**config.mk**
```make
export PLATFORM = ihp-sg13g2
export DESIGN_NAME = pneumatic_sequencer_flat
export DESIGN_NICKNAME = d
export VERILOG_FILES = /design/src/rtl/pneumatic_sequencer_if.sv /design/src/rtl/pneumatic_sequencer.sv /design/src/flat_wrapper.sv
export SDC_FILE = /design/constraint.sdc
export NUM_CORES = 1
export LEC_CHECK = 0
export BUFFER_PORTS_ARGS = -buffer_cell sg13g2_buf_2
export CAP_MARGIN = 30
export CELL_PAD_IN_SITES_DETAIL_PLACEMENT = 1
export CELL_PAD_IN_SITES_GLOBAL_PLACEMENT = 2
export CORE_MARGIN = 25
export CORE_UTILIZATION = 26
export CTS_CLUSTER_DIAMETER = 60
export CTS_CLUSTER_SIZE = 7
export DETAILED_ROUTE_END_ITERATION = 8
export MAX_ROUTING_LAYER = Metal4
export PLACE_DENSITY = 0.64
export SYNTH_ARGS = -nofsm -noshare
export SYNTH_HDL_FRONTEND = slang
export SYNTH_SLANG_ARGS = --single-unit
```
**constraint.sdc**
```tcl
create_clock -name CLK -period 1.64 [get_ports CLK]
set_input_delay 0.082 -clock CLK [delete_from_list [all_inputs] [get_ports CLK]]
set_output_delay 0.082 -clock CLK [all_outputs]
set_load 0.1 [all_outputs]
```
**src/rtl/pneumatic_sequencer_if.sv**
```systemverilog
// Board-side signal bundle for the pneumatic sequencer: raw buttons, mode level,
// limit sensors, valve commands and status.
interface pneumatic_sequencer_if #(
  parameter int unsigned CNT_W = 8
) ();
  logic             START_BUTTON;
  logic             STOP_REANUDAR_BUTTON;
  logic             CONTINUO;
  logic             a0;
  logic             a1;
  logic             b0;
  logic             b1;
  logic             Ap;
  logic             Bp;
  logic             Am;
  logic             Bm;
  logic [2:0]       STEP;
  logic             BUSY;
  logic             FAULT;
  logic [CNT_W-1:0] CYCLES;

  modport master (
    output START_BUTTON, STOP_REANUDAR_BUTTON, CONTINUO, a0, a1, b0, b1,
    input  Ap, Bp, Am, Bm, STEP, BUSY, FAULT, CYCLES
  );

  modport slave (
    input  START_BUTTON, STOP_REANUDAR_BUTTON, CONTINUO, a0, a1, b0, b1,
    output Ap, Bp, Am, Bm, STEP, BUSY, FAULT, CYCLES
  );
endinterface

```
**src/rtl/pneumatic_sequencer.sv**
```systemverilog
// A+ B+ A- B- cascade controller: synchronized/debounced inputs, single or continuous
// cycling, pause/resume, per-step watchdog, sensor-conflict fault and cycle counter.
module pneumatic_sequencer #(
  parameter int unsigned DEBOUNCE_CYCLES = 16,
  parameter int unsigned STEP_TIMEOUT    = 1000000,
  parameter int unsigned CNT_W           = 8
) (
  input logic                  CLK,
  input logic                  RESET,
  pneumatic_sequencer_if.slave bus
);
  localparam int unsigned DbW = $clog2(DEBOUNCE_CYCLES);
  localparam int unsigned WdW = $clog2(STEP_TIMEOUT);

  localparam logic [2:0] StIdle   = 3'd0;
  localparam logic [2:0] StAPlus  = 3'd1;
  localparam logic [2:0] StBPlus  = 3'd2;
  localparam logic [2:0] StAMinus = 3'd3;
  localparam logic [2:0] StBMinus = 3'd4;
  localparam logic [2:0] StPause  = 3'd5;
  localparam logic [2:0] StFault  = 3'd6;

  // Bit order: start, stop, continuo, a0, a1, b0, b1; buttons idle high.
  localparam logic [6:0] SyncRst = 7'b000_0011;

  logic [6:0] raw, sync1_q, sync2_q;
  assign raw = {bus.b1, bus.b0, bus.a1, bus.a0, bus.CONTINUO,
                bus.STOP_REANUDAR_BUTTON, bus.START_BUTTON};

  always_ff @(posedge CLK) begin
    if (!RESET) begin
      sync1_q <= SyncRst;
      sync2_q <= SyncRst;
    end else begin
      sync1_q <= raw;
      sync2_q <= sync1_q;
    end
  end

  logic cont, a0, a1, b0, b1;
  assign cont = sync2_q[2];
  assign a0   = sync2_q[3];
  assign a1   = sync2_q[4];
  assign b0   = sync2_q[5];
  assign b1   = sync2_q[6];

  logic [1:0]     flt_q, flt_prev_q;
  logic [DbW-1:0] db_cnt_q [2];

  always_ff @(posedge CLK) begin
    if (!RESET) begin
      flt_q      <= 2'b11;
      flt_prev_q <= 2'b11;
      for (int i = 0; i < 2; i++) db_cnt_q[i] <= '0;
    end else begin
      flt_prev_q <= flt_q;
      for (int i = 0; i < 2; i++) begin
        if (sync2_q[i] == flt_q[i]) begin
          db_cnt_q[i] <= '0;
        end else if (db_cnt_q[i] == DbW'(DEBOUNCE_CYCLES - 1)) begin
          flt_q[i]    <= sync2_q[i];
          db_cnt_q[i] <= '0;
        end else begin
          db_cnt_q[i] <= db_cnt_q[i] + DbW'(1);
        end
      end
    end
  end

  // Falling edge of the filtered level; held buttons never repeat.
  logic start_press, stop_press;
  assign start_press = flt_prev_q[0] & ~flt_q[0];
  assign stop_press  = flt_prev_q[1] & ~flt_q[1];

  logic [2:0]       state_q, state_d, saved_q, saved_d;
  logic [WdW-1:0]   wd_q;
  logic [CNT_W-1:0] cycles_q;
  logic             ap_q, bp_q, am_q, bm_q, busy_q, fault_q;
  logic             motion, motion_d, exit_seen, conflict, timeout, cyc_inc;

  assign motion   = state_q inside {StAPlus, StBPlus, StAMinus, StBMinus};
  assign motion_d = state_d inside {StAPlus, StBPlus, StAMinus, StBMinus};
  assign conflict = (a0 & a1) | (b0 & b1);
  assign timeout  = motion && (wd_q == WdW'(STEP_TIMEOUT - 1));

  always_comb begin
    exit_seen = 1'b0;
    case (state_q)
      StAPlus:  exit_seen = a1;
      StBPlus:  exit_seen = b1;
      StAMinus: exit_seen = a0;
      StBMinus: exit_seen = b0;
      default:  exit_seen = 1'b0;
    endcase
  end

  always_comb begin
    state_d = state_q;
    saved_d = saved_q;
    cyc_inc = 1'b0;
    if (state_q != StFault && conflict) begin
      state_d = StFault;
    end else if (timeout) begin
      state_d = StFault;
    end else if (stop_press && motion) begin
      state_d = StPause;
      saved_d = state_q;
    end else if (stop_press && state_q == StPause) begin
      state_d = saved_q;
    end else if (motion && exit_seen) begin
      if (state_q == StBMinus) begin
        cyc_inc = 1'b1;
        state_d = cont ? StAPlus : StIdle;
      end else begin
        state_d = state_q + 3'd1;
      end
    end else if (state_q == StIdle && start_press && a0 && b0) begin
      state_d = StAPlus;
    end
  end

  always_ff @(posedge CLK) begin
    if (!RESET) begin
      state_q  <= StIdle;
      saved_q  <= StIdle;
      wd_q     <= '0;
      cycles_q <= '0;
      ap_q     <= 1'b0;
      bp_q     <= 1'b0;
      am_q     <= 1'b0;
      bm_q     <= 1'b0;
      busy_q   <= 1'b0;
      fault_q  <= 1'b0;
    end else begin
      state_q  <= state_d;
      saved_q  <= saved_d;
      cycles_q <= cycles_q + CNT_W'(cyc_inc);
      // Fresh budget on every motion entry, resume included; frozen in PAUSE.
      if (motion_d && state_d != state_q) begin
        wd_q <= '0;
      end else if (motion && state_d == state_q) begin
        wd_q <= wd_q + WdW'(1);
      end
      ap_q    <= (state_d == StAPlus);
      bp_q    <= (state_d == StBPlus);
      am_q    <= (state_d == StAMinus);
      bm_q    <= (state_d == StBMinus);
      busy_q  <= motion_d || (state_d == StPause);
      fault_q <= (state_d == StFault);
    end
  end

  assign bus.Ap     = ap_q;
  assign bus.Bp     = bp_q;
  assign bus.Am     = am_q;
  assign bus.Bm     = bm_q;
  assign bus.STEP   = state_q;
  assign bus.BUSY   = busy_q;
  assign bus.FAULT  = fault_q;
  assign bus.CYCLES = cycles_q;
endmodule

```
**src/flat_wrapper.sv**
```systemverilog
// flat-port wrapper written by rule: the top's interface ports become plain ports
module pneumatic_sequencer_flat 
#(
  parameter int unsigned DEBOUNCE_CYCLES = 16,
  parameter int unsigned STEP_TIMEOUT    = 1000000,
  parameter int unsigned CNT_W           = 8
)
  (CLK, RESET, bus_START_BUTTON, bus_STOP_REANUDAR_BUTTON, bus_CONTINUO, bus_a0, bus_a1, bus_b0, bus_b1, bus_Ap, bus_Bp, bus_Am, bus_Bm, bus_STEP, bus_BUSY, bus_FAULT, bus_CYCLES);
  pneumatic_sequencer_if #(.CNT_W(CNT_W)) bus_i ();
  input logic CLK;
  input logic RESET;
  input wire logic [$bits(bus_i.START_BUTTON)-1:0] bus_START_BUTTON;
  input wire logic [$bits(bus_i.STOP_REANUDAR_BUTTON)-1:0] bus_STOP_REANUDAR_BUTTON;
  input wire logic [$bits(bus_i.CONTINUO)-1:0] bus_CONTINUO;
  input wire logic [$bits(bus_i.a0)-1:0] bus_a0;
  input wire logic [$bits(bus_i.a1)-1:0] bus_a1;
  input wire logic [$bits(bus_i.b0)-1:0] bus_b0;
  input wire logic [$bits(bus_i.b1)-1:0] bus_b1;
  output wire logic [$bits(bus_i.Ap)-1:0] bus_Ap;
  output wire logic [$bits(bus_i.Bp)-1:0] bus_Bp;
  output wire logic [$bits(bus_i.Am)-1:0] bus_Am;
  output wire logic [$bits(bus_i.Bm)-1:0] bus_Bm;
  output wire logic [$bits(bus_i.STEP)-1:0] bus_STEP;
  output wire logic [$bits(bus_i.BUSY)-1:0] bus_BUSY;
  output wire logic [$bits(bus_i.FAULT)-1:0] bus_FAULT;
  output wire logic [$bits(bus_i.CYCLES)-1:0] bus_CYCLES;
  assign bus_i.START_BUTTON = bus_START_BUTTON;
  assign bus_i.STOP_REANUDAR_BUTTON = bus_STOP_REANUDAR_BUTTON;
  assign bus_i.CONTINUO = bus_CONTINUO;
  assign bus_i.a0 = bus_a0;
  assign bus_i.a1 = bus_a1;
  assign bus_i.b0 = bus_b0;
  assign bus_i.b1 = bus_b1;
  assign bus_Ap = bus_i.Ap;
  assign bus_Bp = bus_i.Bp;
  assign bus_Am = bus_i.Am;
  assign bus_Bm = bus_i.Bm;
  assign bus_STEP = bus_i.STEP;
  assign bus_BUSY = bus_i.BUSY;
  assign bus_FAULT = bus_i.FAULT;
  assign bus_CYCLES = bus_i.CYCLES;
  pneumatic_sequencer #(.DEBOUNCE_CYCLES(DEBOUNCE_CYCLES), .STEP_TIMEOUT(STEP_TIMEOUT), .CNT_W(CNT_W)) u_core (.CLK(CLK), .RESET(RESET), .bus(bus_i));
endmodule
```
**ihp-sg13g2_excerpts/config.mk**
```make
# Excerpt of ihp-sg13g2/config.mk
# A value set with ?= is a default, which the design's own settings replace.
export DONT_USE_CELLS += \
sg13g2_lgcp_1 \
sg13g2_sighold \
sg13g2_slgcp_1 \
sg13g2_dfrbp_2
export MIN_ROUTING_LAYER    ?= Metal2
export MAX_ROUTING_LAYER    ?= Metal5
```
**ihp-sg13g2_excerpts/tech.lef**
```lef
# Excerpt of ihp-sg13g2/lef/sg13g2_tech.lef
LAYER Metal1
  TYPE ROUTING ;
  DIRECTION HORIZONTAL ;
  PITCH 0.42 ;
  WIDTH 0.16 ;
END Metal1
LAYER Metal2
  TYPE ROUTING ;
  DIRECTION VERTICAL ;
  PITCH 0.48 ;
  WIDTH 0.20 ;
END Metal2
LAYER Metal3
  TYPE ROUTING ;
  DIRECTION HORIZONTAL ;
  PITCH 0.42 ;
  WIDTH 0.20 ;
END Metal3
LAYER Metal4
  TYPE ROUTING ;
  DIRECTION VERTICAL ;
  PITCH 0.48 ;
  WIDTH 0.20 ;
END Metal4
LAYER Metal5
  TYPE ROUTING ;
  DIRECTION HORIZONTAL ;
  PITCH 0.42 ;
  WIDTH 0.20 ;
END Metal5
# Excerpt of ihp-sg13g2/lef/sg13g2_stdcell.lef
SITE CoreSite
  CLASS CORE ;
  SIZE 0.48 BY 3.78 ;
END CoreSite
```
**ihp-sg13g2_excerpts/setRC.tcl**
```tcl
# Excerpt of ihp-sg13g2/setRC.tcl
# kohm/um and pF/um, for estimates until the routed wires are extracted.
set_layer_rc -layer Metal2 -resistance 2.53519E-03 -capacitance 1.69121E-04
set_layer_rc -layer Metal3 -resistance 1.54329E-03 -capacitance 1.82832E-04
set_layer_rc -layer Metal4 -resistance 6.31424E-04 -capacitance 1.66454E-04
set_layer_rc -layer Metal5 -resistance 6.84051E-04 -capacitance 8.57431E-05
set_wire_rc -signal -resistance 2.07259E-03 -capacitance 1.73072E-04
set_wire_rc -clock -resistance 2.48603E-03 -capacitance 1.44812E-04
```
**ihp-sg13g2_excerpts/cells.lib**
```liberty
/* An excerpt, not the whole library; the values are those that the flow read. It holds, for a
   selection of cell families, the type with the most instances after synthesis (run 1). It also
   covers part of the worst setup path after layout (run 1). Some of that path's arcs have their
   delay table, with only the index points near the path's slews and loads. Of an arc's conditions,
   only those that set its delay on the path are kept. Further tables are examples, with their first
   few index points only. Other cells, attributes and tables are omitted. */
/* ihp-sg13g2/lib/sg13g2_stdcell_typ_1p20V_25C.lib */
library (sg13g2_stdcell_typ_1p20V_25C) {
  delay_model : table_lookup;
  capacitive_load_unit (1,pf);
  leakage_power_unit : "1pW";
  time_unit : "1ns";
  voltage_unit : "1V";
  input_threshold_pct_fall : 50;
  input_threshold_pct_rise : 50;
  nom_temperature : 25;
  nom_voltage : 1.2;
  output_threshold_pct_fall : 50;
  output_threshold_pct_rise : 50;
  slew_lower_threshold_pct_fall : 20;
  slew_lower_threshold_pct_rise : 20;
  slew_upper_threshold_pct_fall : 80;
  slew_upper_threshold_pct_rise : 80;
  operating_conditions (sg13g2_stdcell_typ_1p20V_25C) {
    process : 1;
    temperature : 25;
    voltage : 1.2;
  }
  lu_table_template (TIMING_DELAY_7x7ds1) {
    variable_1 : input_net_transition;
    variable_2 : total_output_net_capacitance;
  }
  power_lut_template (passive_POWER_7x1ds1) {
    variable_1 : input_transition_time;
  }
  cell (sg13g2_a221oi_1) {
    area : 14.5152;
    pin (Y) {
      direction : "output";
      function : "!((A1*A2)+(B1*B2)+C1)";
      max_capacitance : 0.3;
      timing () {
        related_pin : "C1";
        timing_sense : negative_unate;
        timing_type : combinational;
        when : "(!A1 * !A2 * B1 * !B2)";
        cell_fall (TIMING_DELAY_7x7ds1) {
          index_1 ("0.0186, 0.0966");
          index_2 ("0.001, 0.0234");
          values ( \
            "0.0251661, 0.0766591", \
            "0.0502462, 0.123242" \
          );
        }
      }
    }
    pin (A1) {
      direction : "input";
      capacitance : 0.00296655;
    }
    pin (A2) {
      direction : "input";
      capacitance : 0.00300247;
    }
    pin (B1) {
      direction : "input";
      capacitance : 0.00292453;
    }
    pin (B2) {
      direction : "input";
      capacitance : 0.00302059;
    }
    pin (C1) {
      direction : "input";
      capacitance : 0.0028559;
    }
  }
  cell (sg13g2_and4_1) {
    area : 14.5152;
    pin (X) {
      direction : "output";
      function : "(A*B*C*D)";
      max_capacitance : 0.3;
      timing () {
        related_pin : "C";
        timing_sense : positive_unate;
        timing_type : combinational;
        cell_rise (TIMING_DELAY_7x7ds1) {
          index_1 ("0.0966, 0.174");
          index_2 ("0.001, 0.0234, 0.039");
          values ( \
            "0.163985, 0.247489, 0.292928", \
            "0.185561, 0.270213, 0.315775" \
          );
        }
      }
    }
    pin (A) {
      direction : "input";
      capacitance : 0.00236977;
    }
    pin (B) {
      direction : "input";
      capacitance : 0.00249579;
    }
    pin (C) {
      direction : "input";
      capacitance : 0.00249119;
    }
    pin (D) {
      direction : "input";
      capacitance : 0.00249915;
    }
  }
  cell (sg13g2_buf_4) {
    area : 14.5152;
    pin (X) {
      direction : "output";
      function : "A";
      max_capacitance : 1.2;
      timing () {
        related_pin : "A";
        timing_sense : positive_unate;
        timing_type : combinational;
        cell_rise (TIMING_DELAY_7x7ds1) {
          index_1 ("0.0966, 0.174, 0.3294, 0.6408");
          index_2 ("0.001, 0.0936");
          values ( \
            "0.112562, 0.189354", \
            "0.142069, 0.221334", \
            "0.186016, 0.270647", \
            "0.250398, 0.343617" \
          );
        }
      }
    }
    pin (A) {
      direction : "input";
      capacitance : 0.00370215;
    }
  }
  cell (sg13g2_dfrbpq_1) {
    area : 48.9888;
    cell_leakage_power : 510.516;
    pin (Q) {
      direction : "output";
      function : "IQ";
      max_capacitance : 0.3;
      timing () {
        related_pin : "CLK";
        timing_sense : non_unate;
        timing_type : rising_edge;
        cell_rise (TIMING_DELAY_7x7ds1) {
          index_1 ("0.0186, 0.0966, 0.174");
          index_2 ("0.001, 0.0234, 0.039");
          values ( \
            "0.156312, 0.221556, 0.264872", \
            "0.193883, 0.259702, 0.303134", \
            "0.219552, 0.28525, 0.328671" \
          );
        }
      }
    }
    pin (CLK) {
      direction : "input";
      capacitance : 0.00276968;
      internal_power () {
        rise_power (passive_POWER_7x1ds1) {
          index_1 ("0.0186, 0.0966");
          values ( \
            "0.0110468, 0.0106605" \
          );
        }
      }
    }
    pin (D) {
      direction : "input";
      capacitance : 0.00141962;
    }
    pin (RESET_B) {
      direction : "input";
      capacitance : 0.00508666;
    }
    ff (IQ,IQN) {
      clear : "RESET_B'";
      clocked_on : "CLK";
      next_state : "D";
    }
  }
  cell (sg13g2_nor2_1) {
    area : 7.2576;
    cell_leakage_power : 82.9235;
    pin (Y) {
      direction : "output";
      function : "!(A+B)";
      max_capacitance : 0.3;
    }
    pin (A) {
      direction : "input";
      capacitance : 0.00304068;
    }
    pin (B) {
      direction : "input";
      capacitance : 0.00291906;
    }
  }
  cell (sg13g2_o21ai_1) {
    area : 9.072;
    cell_leakage_power : 126.64;
    pin (Y) {
      direction : "output";
      function : "!((A1+A2)*B1)";
      max_capacitance : 0.3;
    }
    pin (A1) {
      direction : "input";
      capacitance : 0.00337155;
    }
    pin (A2) {
      direction : "input";
      capacitance : 0.0033406;
    }
    pin (B1) {
      direction : "input";
      capacitance : 0.00320963;
    }
  }
}
```
# Word level (Yosys, flattened, before mapping)
# Memories as Yosys holds them, arrays and structs flattened.
# Index checks and enable logic that the tools add are counted.
# word_totals
mem_bits_ro,0
ff_bits,58
latch_bits,0
mem_count,1
in_bits,9
mem_bits_rw,8
# memory_table
name,depth,width,read_ports,rd_clocked_by_memory_dff,wr,line,text
u_core.db_cnt_q,2,4,2,0,2,pneumatic_sequencer.sv:48,logic [DbW-1:0] db_cnt_q [2];
# op_classes
shifts,0
n_div,0
add_sub_neg,5
n_eq_ne,19
reduce_logical,18
mul,0
n_bitwise,18
magnitude_cmp,0
n_mux,44
# op_table
operator,n
1-bit two-way mux,30
4-bit two-way mux,6
3-bit two-way mux,7
"20-bit by 1-bit adder with 20-bit output, second input constant",1
"20-bit equality test, second input constant",1
"3-bit equality test, second input constant",5
"3-bit by 2-bit equality test with 1-bit output, second input constant",4
1-bit logical AND,10
"4-bit by 1-bit adder with 4-bit output, second input constant",2
8-bit by 1-bit adder with 8-bit output,1
"4-bit equality test, second input constant",2
4-bit nonzero test,2
1-bit NOT,7
1-bit bitwise OR,7
"3-bit by 1-bit equality test with 1-bit output, second input constant",2
1-bit AND,4
1-bit one-hot mux with 4 select lines,1
2-bit AND reduction,2
"3-bit by 1-bit adder with 3-bit output, second input constant",1
3-bit equality test,1
3-bit logical NOT,1
3-bit inequality test,1
"3-bit inequality test, second input constant",1
3-bit AND reduction,1
other kinds (3),4

# Logic depth before layout (Yosys ltp)
# Gate-level depths: netlist (run 1).
# depth
depth_word,15
mapped_depth,9
depth_no_buf,7

# Worst setup path after synthesis (run 1)
# Ideal clock, no wire load.
# synth_timing
path_kind,register to register
from,"register u_core.state_q[1], in the netlist u_core.bus.STEP[1]"
to,register u_core.wd_q[7]
arrival_ps,1712
t_required_ps,1515
period_less_slack_ps,1837
setup_slack_ps,-197
setup_time_ps,125
path_buffers,2
stages_incl_launch_ff,10
path_cell_list,dfrbpq_1 -> buf_4 -> nand3b_1 -> o21ai_1 -> a22oi_1 -> a221oi_1 -> xnor2_1 -> a221oi_1 -> buf_4 -> a21oi_1
# synth_via
elab_chain_len,14
# synth_lines
element,line,text
"start, declared",pneumatic_sequencer.sv:75,"logic [2:0] state_q, state_d, saved_q, saved_d;"
"start signal, assigned",pneumatic_sequencer.sv:124,state_q <= StIdle;
"start signal, assigned",pneumatic_sequencer.sv:135,state_q <= state_d;
"parallel branches: the longest is 14 deep, another holds 3-bit by 1-bit adder with 3-bit output",--,
"end signal, assigned",pneumatic_sequencer.sv:142,wd_q <= wd_q + WdW'(1);
"end, declared",pneumatic_sequencer.sv:76,logic [WdW-1:0] wd_q;
# Several ways; the timed one is not identified.
# A chain may end at the register's enable or synchronous reset.

# Worst setup path after layout (run 1)
# layout_timing
from,register u_core.wd_q[1]
to,register u_core.wd_q[15]
# layout_via
elab_chain_len,8
# layout_lines
element,line,text
20-bit equality test,pneumatic_sequencer.sv:84,assign timeout = motion && (wd_q == WdW'(STEP_TIMEOUT - 1));
1-bit logical AND,pneumatic_sequencer.sv:84,
3-bit two-way mux,pneumatic_sequencer.sv:103,end else if (timeout) begin
3-bit two-way mux,pneumatic_sequencer.sv:101,if (state_q != StFault && conflict) begin
3-bit by 1-bit equality test with 1-bit output (tied with other cells),pneumatic_sequencer.sv:82,"assign motion_d = state_d inside {StAPlus, StBPlus, StAMinus, StBMinus};"
4-bit nonzero test,pneumatic_sequencer.sv:82,
1-bit logical AND,pneumatic_sequencer.sv:139,if (motion_d && state_d != state_q) begin
2-bit OR reduction (no source line),--,
# Several ways; a longest one is shown, not always the timed one.

# Use of the excerpt's cells after synthesis (run 1)
# synth_cell_usage
cell_type,n,area_um2
dfrbpq_1,66,3233.3
o21ai_1,28,254.0
nor2_1,28,203.2
and4_1,6,87.1
a221oi_1,4,58.1
buf_4,4,58.1
types not in the excerpt (25),209,2079.2
all cells,345,5972.9

# Slew, load and delay along the final worst setup path (run 1)
# With extracted wires. A load is pins plus wire; the timer also models wire resistance, so a delay can differ from the table's value at that load.
# layout_launch
path_kind,register to register
launch_clk_at_ns,0.2931
# layout_arcs
cell_type,pins,edges,wire_delay_in_ns,in_slew_ns,fanout,load_pF,arc_delay_ns
dfrbpq_1,CLK -> Q,rise -> rise,0.0000,0.0279,3,0.0121,0.1931
and3_1,B -> X,rise -> rise,0.0000,0.0580,3,0.0176,0.1708
and4_1,D -> X,rise -> rise,0.0003,0.0870,3,0.0190,0.2309
and4_1,C -> X,rise -> rise,0.0004,0.1001,3,0.0169,0.2243
a221oi_1,C1 -> Y,rise -> fall,0.0002,0.0914,2,0.0100,0.0774
xnor2_1,B -> Y,fall -> fall,0.0001,0.1076,1,0.0039,0.1189
a221oi_1,B1 -> Y,fall -> rise,0.0000,0.0519,1,0.0104,0.1914
buf_4,A -> X,rise -> rise,0.0002,0.1916,5,0.0399,0.1804
buf_8,A -> X,rise -> rise,0.0005,0.0603,7,0.0422,0.0921
a21oi_1,B1 -> Y,rise -> fall,0.0002,0.0347,1,0.0032,0.0323
# layout_capture
arrival_ns,1.8065
t_required_ns,1.8115
setup_slack_ns,0.0050

==> results of run 1 <==
cell families after synthesis:
family,share of synthesized area
buf+inv,0.03463
xor+xnor,0.04860
other cells,0.001215
mux,0.006075
simple gates,0.2615
compound gates,0.1066
flops,0.5413
final cells by class:
class / count / area share
clock buffer: 17 / 0.09321
timing repair buffer: 81 / 0.09795
inverter: 15 / 0.01016
clock inverter: 14 / 0.009479
tie: 66 / 0.05958
multi-input combinational: 250 / 0.3266
sequential: 66 / 0.4031
cells in the mapped netlist (2+ instances only):
master,number,area share
or2_1,2,0.0030
buf_4,4,0.0097
nor2b_2,2,0.0043
nand2_1,25,0.030
dfrbpq_1,66,0.54
a21oi_1,25,0.038
a21o_1,6,0.013
o21ai_1,28,0.043
nand2b_1,8,0.012
nor4_1,4,0.0073
and4_1,6,0.015
nor2b_1,6,0.0091
nor2_1,28,0.034
and2_1,22,0.033
or3_1,10,0.021
nand3_1,16,0.024
buf_1,8,0.0097
inv_1,15,0.014
and3_1,9,0.019
xor2_1,11,0.027
a22oi_1,2,0.0036
nand4_1,9,0.016
xnor2_1,9,0.022
nand3b_1,8,0.017
a221oi_1,4,0.0097
mux2_1,2,0.0061
nor3_1,6,0.0091
per-layer routing:
layer	global-route usage	up-vias	share of wire
Metal1	-	1500	-
Metal2	0.1007	1197	0.55
Metal3	0.06216	15	0.44
Metal4	0	0	0.011
Metal5	-	-	0
sequential cells by signal, indices dropped and copies added (netlist names), 2 cells and up:
name and flops:
u_core.bus.CYCLES 8, u_core.bus.STEP 3, u_core.db_cnt_q 8, u_core.flt_prev_q 2, u_core.flt_q 2, u_core.saved_q 3, u_core.sync1_q 7, u_core.sync2_q 7
u_core.wd_q 20
per-stage QoR:
stage / setup WS, ns / total power, mW / TNS [ns] / hold WS (ns)
after floorplan: 0.002513 / 2.280 / 0 / 0.1733
after global placement: -0.07992 / 2.323 / -1.278 / 0.2375
final: 0.005000 / 4.410 / 0 / 0.1260
after CTS: 0.006120 / 4.461 / 0 / 0.1183
after global routing: -0.08242 / 4.540 / -1.361 / 0.1418
after detailed placement: -0.04462 / 2.323 / -0.6558 / 0.2398
power groups by stage:
stage          sequential [mW]  combinational (mW)  clock (mW)
6_report                  2.19               0.130        2.09
5_1_grt                   2.19               0.147        2.20
4_1_cts                   2.19               0.125        2.15
3_5_place_dp              2.21               0.114           0
3_3_place_gp              2.21               0.114           0
2_1_floorplan             2.22              0.0625           0
critical path, cell delays in order (launching register included):
cell and delay [ns]:
dfrbpq_1 0.19, and3_1 0.17, and4_1 0.23, and4_1 0.22, a221oi_1 0.08, xnor2_1 0.12
a221oi_1 0.19, buf_4 0.18, buf_8 0.09, a21oi_1 0.03
worst paths after layout:
check | endpoint | slack [ns] | cells after the start
hold / removal | u_core.saved_q[1]$_SDFFE_PN0P_ | 0.13 | 3
hold reg to reg | u_core.sync2_q[5]$_SDFF_PN0_ | 0.26 | 1
setup / recovery | u_core.wd_q[15]$_SDFFE_PP0P_ | 0.005 | 9
setup reg to reg | u_core.wd_q[15]$_SDFFE_PP0P_ | 0.005 | 9
what timing repair did:
item	CTS	global route
endpoints found under the hold margin	7	0
pin swaps	2	12
setup buffers	2	3
resized for setup	2	24
setup endpoints to repair	18	22
hold buffers	7	0
==> flow_summary_export.csv, run 1 <==
group,metric,value,unit
run_status,status,"complete, but fails checks",
run_status,violations,"max-fanout violations",
route,drtPass1Iterations,4,
synthesis,synth_area,5973,um2
layout,fin_cells,509,
pwr,ir_drop,5.831,mV
min_path,hold_start,"RESET",
setup_path,endpoint_kind,"flip-flop",
layout,drive_gt1_frac,0.1611,
clock_tree,path_clk_slew,0.03,ns
layout,fillerInstances,1576,
floorplan,die_width,201.6,um
placed_design,numPortBuffers,25,
clock_tree,cts_tree,"built",
floorplan,die-area,40630,um2
placed_design,hpwl,8588,um
layout,syn2layout_area_growth,34.60,%
sta,rsz0062_at_grt,"true",
pwr,p_int,3.721,mW
clock_tree,htree_num_levels,4,
clock_tree,cts_buffers,17,
grt,grt_max_degree,17,
layout,layout_common_cells,"tiehi (66), dfrbpq_1 (62), buf_1 (35)",
route,drtIter0Drc,78,
sta,clock_skew,0.003763,ns
synthesis,synth-main-ff-cell,"dfrbpq_1",
synthesis,synthCells,345,
sta,finalHoldViolCount,0,
placed_design,place_area,6942,um2
route,route.detailed.drc,0,
grt,grt.overflow.total,0,
pwr,p_sw,0.6884,mW
layout,ff_latch_area,3241,um2
layout,final_area,8040,um2
pwr,p_comb_frac,0.030,
setup_path,critical_path_class,"reg2reg",
pwr,seq_power_share,0.497,
floorplan,die_h,201.6,um
job,cap_violations,0,
route,metal2Wirelength,6278,um
route,routed_wl,11340,um
floorplan,start_util,0.2688,
grt,grt_pass1_vias,2992,
pwr,switching_share,0.1561,
layout,diodes,0,
setup_path,cp.required,1.81,ns
setup_path,regToRegStartpoint,"u_core.wd_q[1]$_SDFFE_PP0P_",
floorplan,core-area,22220,um2
route,ant_nets,0,
sta,finalCritPeriodShare,0.9970,
route,wl_per_cell,22.27,um
clock_tree,cts.sinks,66,
sta,fin_crit,1.635,ns
synthesis,synth_warnings,1,
route,viasPerCell,5.328,
setup_path,cp-start-kind,"flip-flop",
grt,grt_pass1_wl,18090,um
sta,maxSlewHeadroom,0.9069,
layout,final_common_cell,"tiehi",
sta,finalSetupViolations,0,
route,dr_wl_metal4,126,um
floorplan,n_tap_cell,0,
pwr,p_per_area,548.6,nW/um2
sta,fmax,0.6116,GHz
floorplan,num_io_pins,26,
setup_path,crit_arrival,1.81,ns
route,metal3_length,4932,um
pwr,p_leak,889.2,nW
pwr,clkPwrFrac,0.474,
clock_tree,clk_path_buf_depth,2,
setup_path,path_max_fanout,7,
grt,grtUsageTotal,0.05496,
grt,antenna_found_initial,0,
clock_tree,clk_latency,0.29,ns
layout,finalNetCount,506,
placed_design,place_congestion,0.5638,
synthesis,ys_seq_area_frac,0.5413,
sta,slew_viol_final,0,
layout,multi_input_area,2625,um2
sta,worst_pin_slew,0.2335,ns
clock_tree,root_buffer,"buf_8",
route,via_count,2712,
setup_path,crit_start,"u_core.wd_q[1]$_SDFFE_PP0P_",
synthesis,synth_seq_cells,66,
floorplan,rows,39,
synthesis,syn_avg_cell_area,17.31,um2
layout,final_util,0.3618,
placed_design,dp.cells,466,
synthesis,synth_cell_types,31,
sta,drv_fanout,1,
min_path,hold_class,"in2reg",
No activity file was read; power rests on OpenSTA's default activity.
==> run 2, diff against run 1 <==
--- a/config.mk
+++ b/config.mk
@@ -11,6 +11,7 @@
 export CELL_PAD_IN_SITES_GLOBAL_PLACEMENT = 2
 export CORE_MARGIN = 25
 export CORE_UTILIZATION = 26
+export CTS_BUF_LIST = sg13g2_buf_2
 export CTS_CLUSTER_DIAMETER = 60
 export CTS_CLUSTER_SIZE = 7
 export DETAILED_ROUTE_END_ITERATION = 8
==> flow_summary_export.csv, run 2 (synthesized netlist as in run 1, its figures left out) <==
group,metric,value,unit
run_status,status,"complete, but fails checks",
run_status,violations,"max-fanout violations",
route,ant_nets,0,
layout,multi_input_area,2627,um2
pwr,p_per_area,392.7,nW/um2
clock_tree,cts_tree,"built",
sta,worst_pin_slew,0.2304,ns
floorplan,rows,39,
pwr,p_comb_frac,0.045,
grt,antenna_found_initial,0,
pwr,p_sw,0.4804,mW
layout,largest_register_ffs,20,
setup_path,critPathTopFamily,"simple AND/OR/NAND/NOR gates",
pwr,clkPwrFrac,0.214,
setup_path,critical_path_class,"reg2reg",
layout,drive_gt1_frac,0.1605,
clock_tree,clk_latency,0.33,ns
sta,rsz0062_at_grt,"true",
clock_tree,cts_buffers,17,
grt,grt_max_degree,17,
job,cap_violations,0,
floorplan,n_tap_cell,0,
layout,regMostFlops,"u_core.wd_q",
floorplan,start_util,0.2688,
setup_path,reg2reg_depth,9,
setup_path,regToRegStartpoint,"u_core.wd_q[1]$_SDFFE_PP0P_",
pwr,p_int,2.445,mW
setup_path,crit_arrival,1.85,ns
layout,ff_latch_area,3241,um2
grt,grt.overflow.total,0,
route,viasPerCell,5.344,
floorplan,die_width,201.6,um
setup_path,cp.required,1.85,ns
clock_tree,clk_path_buf_depth,2,
sta,drv_fanout,1,
route,via_count,2731,
route,routed_wl,11340,um
setup_path,critPathMaxStageDelay,0.22,ns
placed_design,place_area,6942,um2
setup_path,crit_start,"u_core.wd_q[1]$_SDFFE_PP0P_",
sta,maxSlewHeadroom,0.9081,
setup_path,crit-reg2reg-capture,"u_core.wd_q[11]$_SDFFE_PP0P_",
floorplan,num_io_pins,26,
layout,diodes,0,
route,drtIter0Drc,115,
layout,finalNetCount,508,
clock_tree,cts.sinks,66,
pwr,switching_share,0.1641,
pwr,power,2.927,mW
sta,setup_slack,0.0005538,ns
min_path,hold_class,"in2reg",
route,wl_per_cell,22.20,um
clock_tree,root_buffer,"buf_2",
setup_path,crit_buf_inv,2,
route,drtPass1Iterations,4,
placed_design,dp.cells,466,
layout,fillerInstances,1637,
sta,fmax,0.6100,GHz
layout,final_area,7454,um2
pwr,p_leak,904.2,nW
grt,grt_pass1_vias,2970,
placed_design,numPortBuffers,25,
layout,syn2layout_area_growth,24.79,%
setup_path,path_max_fanout,7,
setup_path,r2r_setup_slack,0.0006,ns
sta,whs,0.07570,ns
setup_path,slowest_stage,"and4_1",
sta,clock_skew,0.01098,ns
placed_design,place_congestion,0.5638,
floorplan,die_h,201.6,um
floorplan,core-area,22220,um2
layout,final_common_cell,"tiehi",
pwr,ir_drop,3.315,mV
grt,grt_pass1_wl,18090,um
setup_path,critical_path.cell_chain,"and3_1 -> and4_1 -> and4_1 -> a221oi_1 -> xnor2_1 -> a221oi_1 -> buf_4 -> buf_8 -> a21oi_1",
clock_tree,htree_num_levels,4,
grt,grtUsageTotal,0.05493,
placed_design,hpwl,8588,um
pwr,seq_power_share,0.742,
placed_design,detailedPlace.worstSlack,-0.04462,ns
sta,fin_crit,1.639,ns
min_path,holdPathStages,3,
clock_tree,path_clk_slew,0.06,ns
min_path,hold_start,"RESET",
sta,finalSetupViolations,0,
layout,fin_cells,511,
setup_path,cp-start-kind,"flip-flop",
sta,finalCritPeriodShare,0.9997,
layout,layout_common_cells,"tiehi (66), dfrbpq_1 (62), buf_2 (49)",
setup_path,endpoint_kind,"flip-flop",
sta,slew_viol_final,0,
min_path,min_to,"u_core.saved_q[1]$_SDFFE_PN0P_",
floorplan,die-area,40630,um2
sta,finalHoldViolCount,0,
route,route.detailed.drc,0,
==> run 2: cell types whose count changed in the layout (fill, tap and decap cells not counted), sizes merged <==
cell	previous run	this run
buf	91	93
==> run 2: stage by stage <==
step | setup TNS (ns) | util
finish | 0 | 0.3355
detailed placement | -0.6558 | 0.3124
CTS | 0 | 0.3306
global route | -1.326 | 0.3355
global placement | -1.278 | 0.3124
floorplan | 0 | -
==> run 2: repair_timing <==
| action | in CTS | in global routing |
|---|---|---|
| endpoints found under the setup margin | 18 | 23 |
| pin swaps | 3 | 9 |
| resized for setup | 2 | 23 |
| hold endpoints to repair | 7 | 0 |
| hold buffers | 7 | 0 |
| setup buffers | 5 | 2 |
==> run 2: how the worst max path moves through the flow <==
stage,to,slack (ns),depth (start not counted)
4_1_cts,u_core.wd_q[11]$_SDFFE_PP0P_,0.005,11
6_report,u_core.wd_q[11]$_SDFFE_PP0P_,0.0006,9
2_1_floorplan,u_core.wd_q[7]$_SDFFE_PP0P_,0.003,9
3_5_place_dp,u_core.wd_q[11]$_SDFFE_PP0P_,-0.04,10
5_1_grt,u_core.wd_q[14]$_SDFFE_PP0P_,-0.09,10
3_3_place_gp,u_core.wd_q[11]$_SDFFE_PP0P_,-0.08,10
==> run 2: layout make-up <==
class	instances	share of cell area
Clock buffer	17	0.02069
Clock inverter	14	0.01022
Inverter	15	0.01095
Multi-Input combinational cell	250	0.3525
Sequential cell	66	0.4348
Tie cell	66	0.06426
Timing Repair Buffer	83	0.1066
==> run 2: worst min-delay path, cell delays in order <==
cell	delay, ns
buf_2	0.08
inv_1	0.15
a21oi_1	0.06
==> run 2: power groups by stage <==
stage          logic [mW]  registers, mW  clock network, mW
3_3_place_gp        0.114           2.21                  0
4_1_cts             0.126           2.17              0.667
5_1_grt             0.148           2.16              0.731
3_5_place_dp        0.114           2.21                  0
2_1_floorplan      0.0625           2.22                  0
6_report            0.131           2.17              0.626
==> run 2: routing by layer <==
| layer | GRT usage | vias up | part of all wire | wire length [um] |
|---|---|---|---|---|
| Metal4 | 0 | 0 | 0.012 | 138 |
| Metal3 | 0.06207 | 24 | 0.43 | 4898 |
| Metal2 | 0.1007 | 1208 | 0.56 | 6305 |
| Metal5 | - | - | 0 | 0 |
| Metal1 | - | 1499 | - | - |
==> run 3, diff against run 2 <==
--- a/config.mk
+++ b/config.mk
@@ -17,6 +17,7 @@
 export DETAILED_ROUTE_END_ITERATION = 8
 export MAX_ROUTING_LAYER = Metal4
 export PLACE_DENSITY = 0.64
+export SETUP_SLACK_MARGIN = 0.15
 export SYNTH_ARGS = -nofsm -noshare
 export SYNTH_HDL_FRONTEND = slang
 export SYNTH_SLANG_ARGS = --single-unit
==> flow_summary_export.csv, run 3 (synthesized netlist as in run 1, its figures left out) <==
group,metric,value,unit
run_status,status,"complete, but fails checks",
run_status,violations,"max-fanout violations",
route,via_count,2804,
setup_path,crit_buf_inv,3,
clock_tree,htree_num_levels,4,
placed_design,numPortBuffers,25,
grt,grt_max_degree,17,
setup_path,reg2reg_depth,10,
sta,fmax,0.6236,GHz
sta,rsz0062_at_grt,"true",
setup_path,critical_path_class,"reg2reg",
clock_tree,cts_tree,"built",
layout,drive_gt1_frac,0.2144,
route,viasPerCell,5.321,
sta,finalHoldViolCount,0,
setup_path,cp-start-kind,"flip-flop",
layout,final_common_cell,"tiehi",
layout,largest_register_ffs,20,
setup_path,endpoint_kind,"flip-flop",
sta,whs,0.04747,ns
min_path,hold_class,"in2reg",
layout,fillerInstances,1639,
floorplan,die_h,201.6,um
grt,grtUsageTotal,0.05675,
setup_path,cpMostUsedCell,"a221oi_1",
pwr,p_per_area,383.2,nW/um2
sta,maxSlewHeadroom,0.9096,
min_path,hold_start,"RESET",
setup_path,critical_path.cell_chain,"or2_1 -> nor4_2 -> o21ai_1 -> buf_1 -> a221oi_1 -> xnor2_1 -> a221oi_1 -> buf_2 -> buf_8 -> nor2_2",
layout,regMostFlops,"u_core.wd_q",
setup_path,crit_cells,10,
placed_design,detailedPlace.worstSlack,-0.05646,ns
setup_path,regToRegStartpoint,"u_core.bus.STEP[2]$_SDFF_PN0_",
setup_path,crit-reg2reg-capture,"u_core.wd_q[6]$_SDFFE_PP0P_",
grt,grt.overflow.total,0,
setup_path,cp.required,1.87,ns
floorplan,n_tap_cell,0,
floorplan,start_util,0.2688,
sta,finalSetupViolations,0,
layout,multi_input_area,2720,um2
pwr,p_leak,888.8,nW
layout,syn2layout_area_growth,28.80,%
setup_path,critPathTopFamily,"compound AO/OA/AOI/OAI gates",
grt,antenna_found_initial,0,
clock_tree,cts_buffers,17,
grt,grt_pass1_wl,18420,um
route,wl_per_cell,21.99,um
floorplan,die-area,40630,um2
floorplan,rows,39,
placed_design,hpwl,8346,um
sta,finalCritPeriodShare,0.9778,
sta,worst_pin_slew,0.2266,ns
min_path,min_to,"u_core.saved_q[2]$_SDFFE_PN0P_",
sta,fin_crit,1.604,ns
layout,layout_common_cells,"tiehi (66), dfrbpq_1 (60), buf_2 (58)",
setup_path,crit_arrival,1.83,ns
sta,clock_skew,0.01401,ns
route,drtPass1Iterations,4,
sta,setup_slack,0.03634,ns
route,ant_nets,0,
job,cap_violations,0,
layout,finalNetCount,524,
grt,grt_pass1_vias,2959,
route,route.detailed.drc,0,
setup_path,slowest_stage,"dfrbpq_2",
sta,slew_viol_final,0,
setup_path,r2r_setup_slack,0.04,ns
pwr,ir_drop,4.938,mV
route,drtIter0Drc,101,
sta,drv_fanout,1,
clock_tree,cts.sinks,66,
clock_tree,path_clk_slew,0.07,ns
layout,diodes,0,
floorplan,die_width,201.6,um
floorplan,num_io_pins,26,
placed_design,place_congestion,0.5551,
setup_path,path_max_fanout,8,
route,routed_wl,11590,um
floorplan,core-area,22220,um2
clock_tree,root_buffer,"buf_2",
min_path,holdPathStages,3,
clock_tree,clk_latency,0.35,ns
setup_path,critPathMaxStageDelay,0.24,ns
layout,ff_latch_area,3244,um2
clock_tree,clk_path_buf_depth,2,
run 3: cell types whose count changed in the layout (fill, tap and decap cells not counted), sizes merged:
cell  before  now
buf       93  109
run 3: worst min-delay path, stage by stage:
cell     delay (ns)
buf_2          0.08
inv_1          0.15
a21oi_1        0.06
run 3: layout make-up:
class / instances / share of cell area
Inverter: 15 / 0.01085
Multi-Input combinational cell: 250 / 0.3535
Clock buffer: 17 / 0.02005
Clock inverter: 14 / 0.009906
Sequential cell: 66 / 0.4217
Timing Repair Buffer: 99 / 0.1217
Tie cell: 66 / 0.06226
run 3: metrics by stage:
stage	util	std cells	cell area (um2)	total power [mW]	setup TNS (ns)
finish	0.3462	527	7693	2.948	0
detailed placement	0.3096	458	6878	2.315	-0.4973
global placement	0.3096	458	6878	2.315	-0.8996
floorplan	-	410	6497	2.281	0
global route	0.3462	527	7693	3.077	-1.421
CTS	0.3382	514	7513	2.982	0
run 3: how the worst max path moves through the flow:
stage                                         endpoint  slack [ns]                          start
after global routing      u_core.wd_q[11]$_SDFFE_PP0P_       -0.09  u_core.bus.STEP[1]$_SDFF_PN0_
after global placement    u_core.wd_q[12]$_SDFFE_PP0P_        -0.1    u_core.wd_q[0]$_SDFFE_PP0P_
after CTS                 u_core.wd_q[12]$_SDFFE_PP0P_        0.07  u_core.bus.STEP[1]$_SDFF_PN0_
after floorplan            u_core.wd_q[7]$_SDFFE_PP0P_        0.05  u_core.bus.STEP[1]$_SDFF_PN0_
after detailed placement  u_core.wd_q[12]$_SDFFE_PP0P_       -0.06  u_core.bus.STEP[0]$_SDFF_PN0_
final                      u_core.wd_q[6]$_SDFFE_PP0P_        0.04  u_core.bus.STEP[2]$_SDFF_PN0_
run 3: where the power goes:
group	internal [mW]	switching (mW)
clock	0.227	0.411
combinational	0.0580	0.0779
sequential	2.16	0.00955
run 3: layer usage:
metal	part of all wire	up-vias	track usage	routed length, um
Metal1	-	1531	-	-
Metal2	0.55	1249	0.1008	6359
Metal3	0.44	24	0.06665	5106
Metal4	0.011	0	0	123
Metal5	0	-	-	0
run 3: timing repair:
action                                 4_1_cts  5_1_grt
setup endpoints to repair                   25       35
setup buffers                               18       13
pin swaps                                   19       18
hold buffers                                 7        0
resized for setup                           36       24
endpoints found under the hold margin        7        0
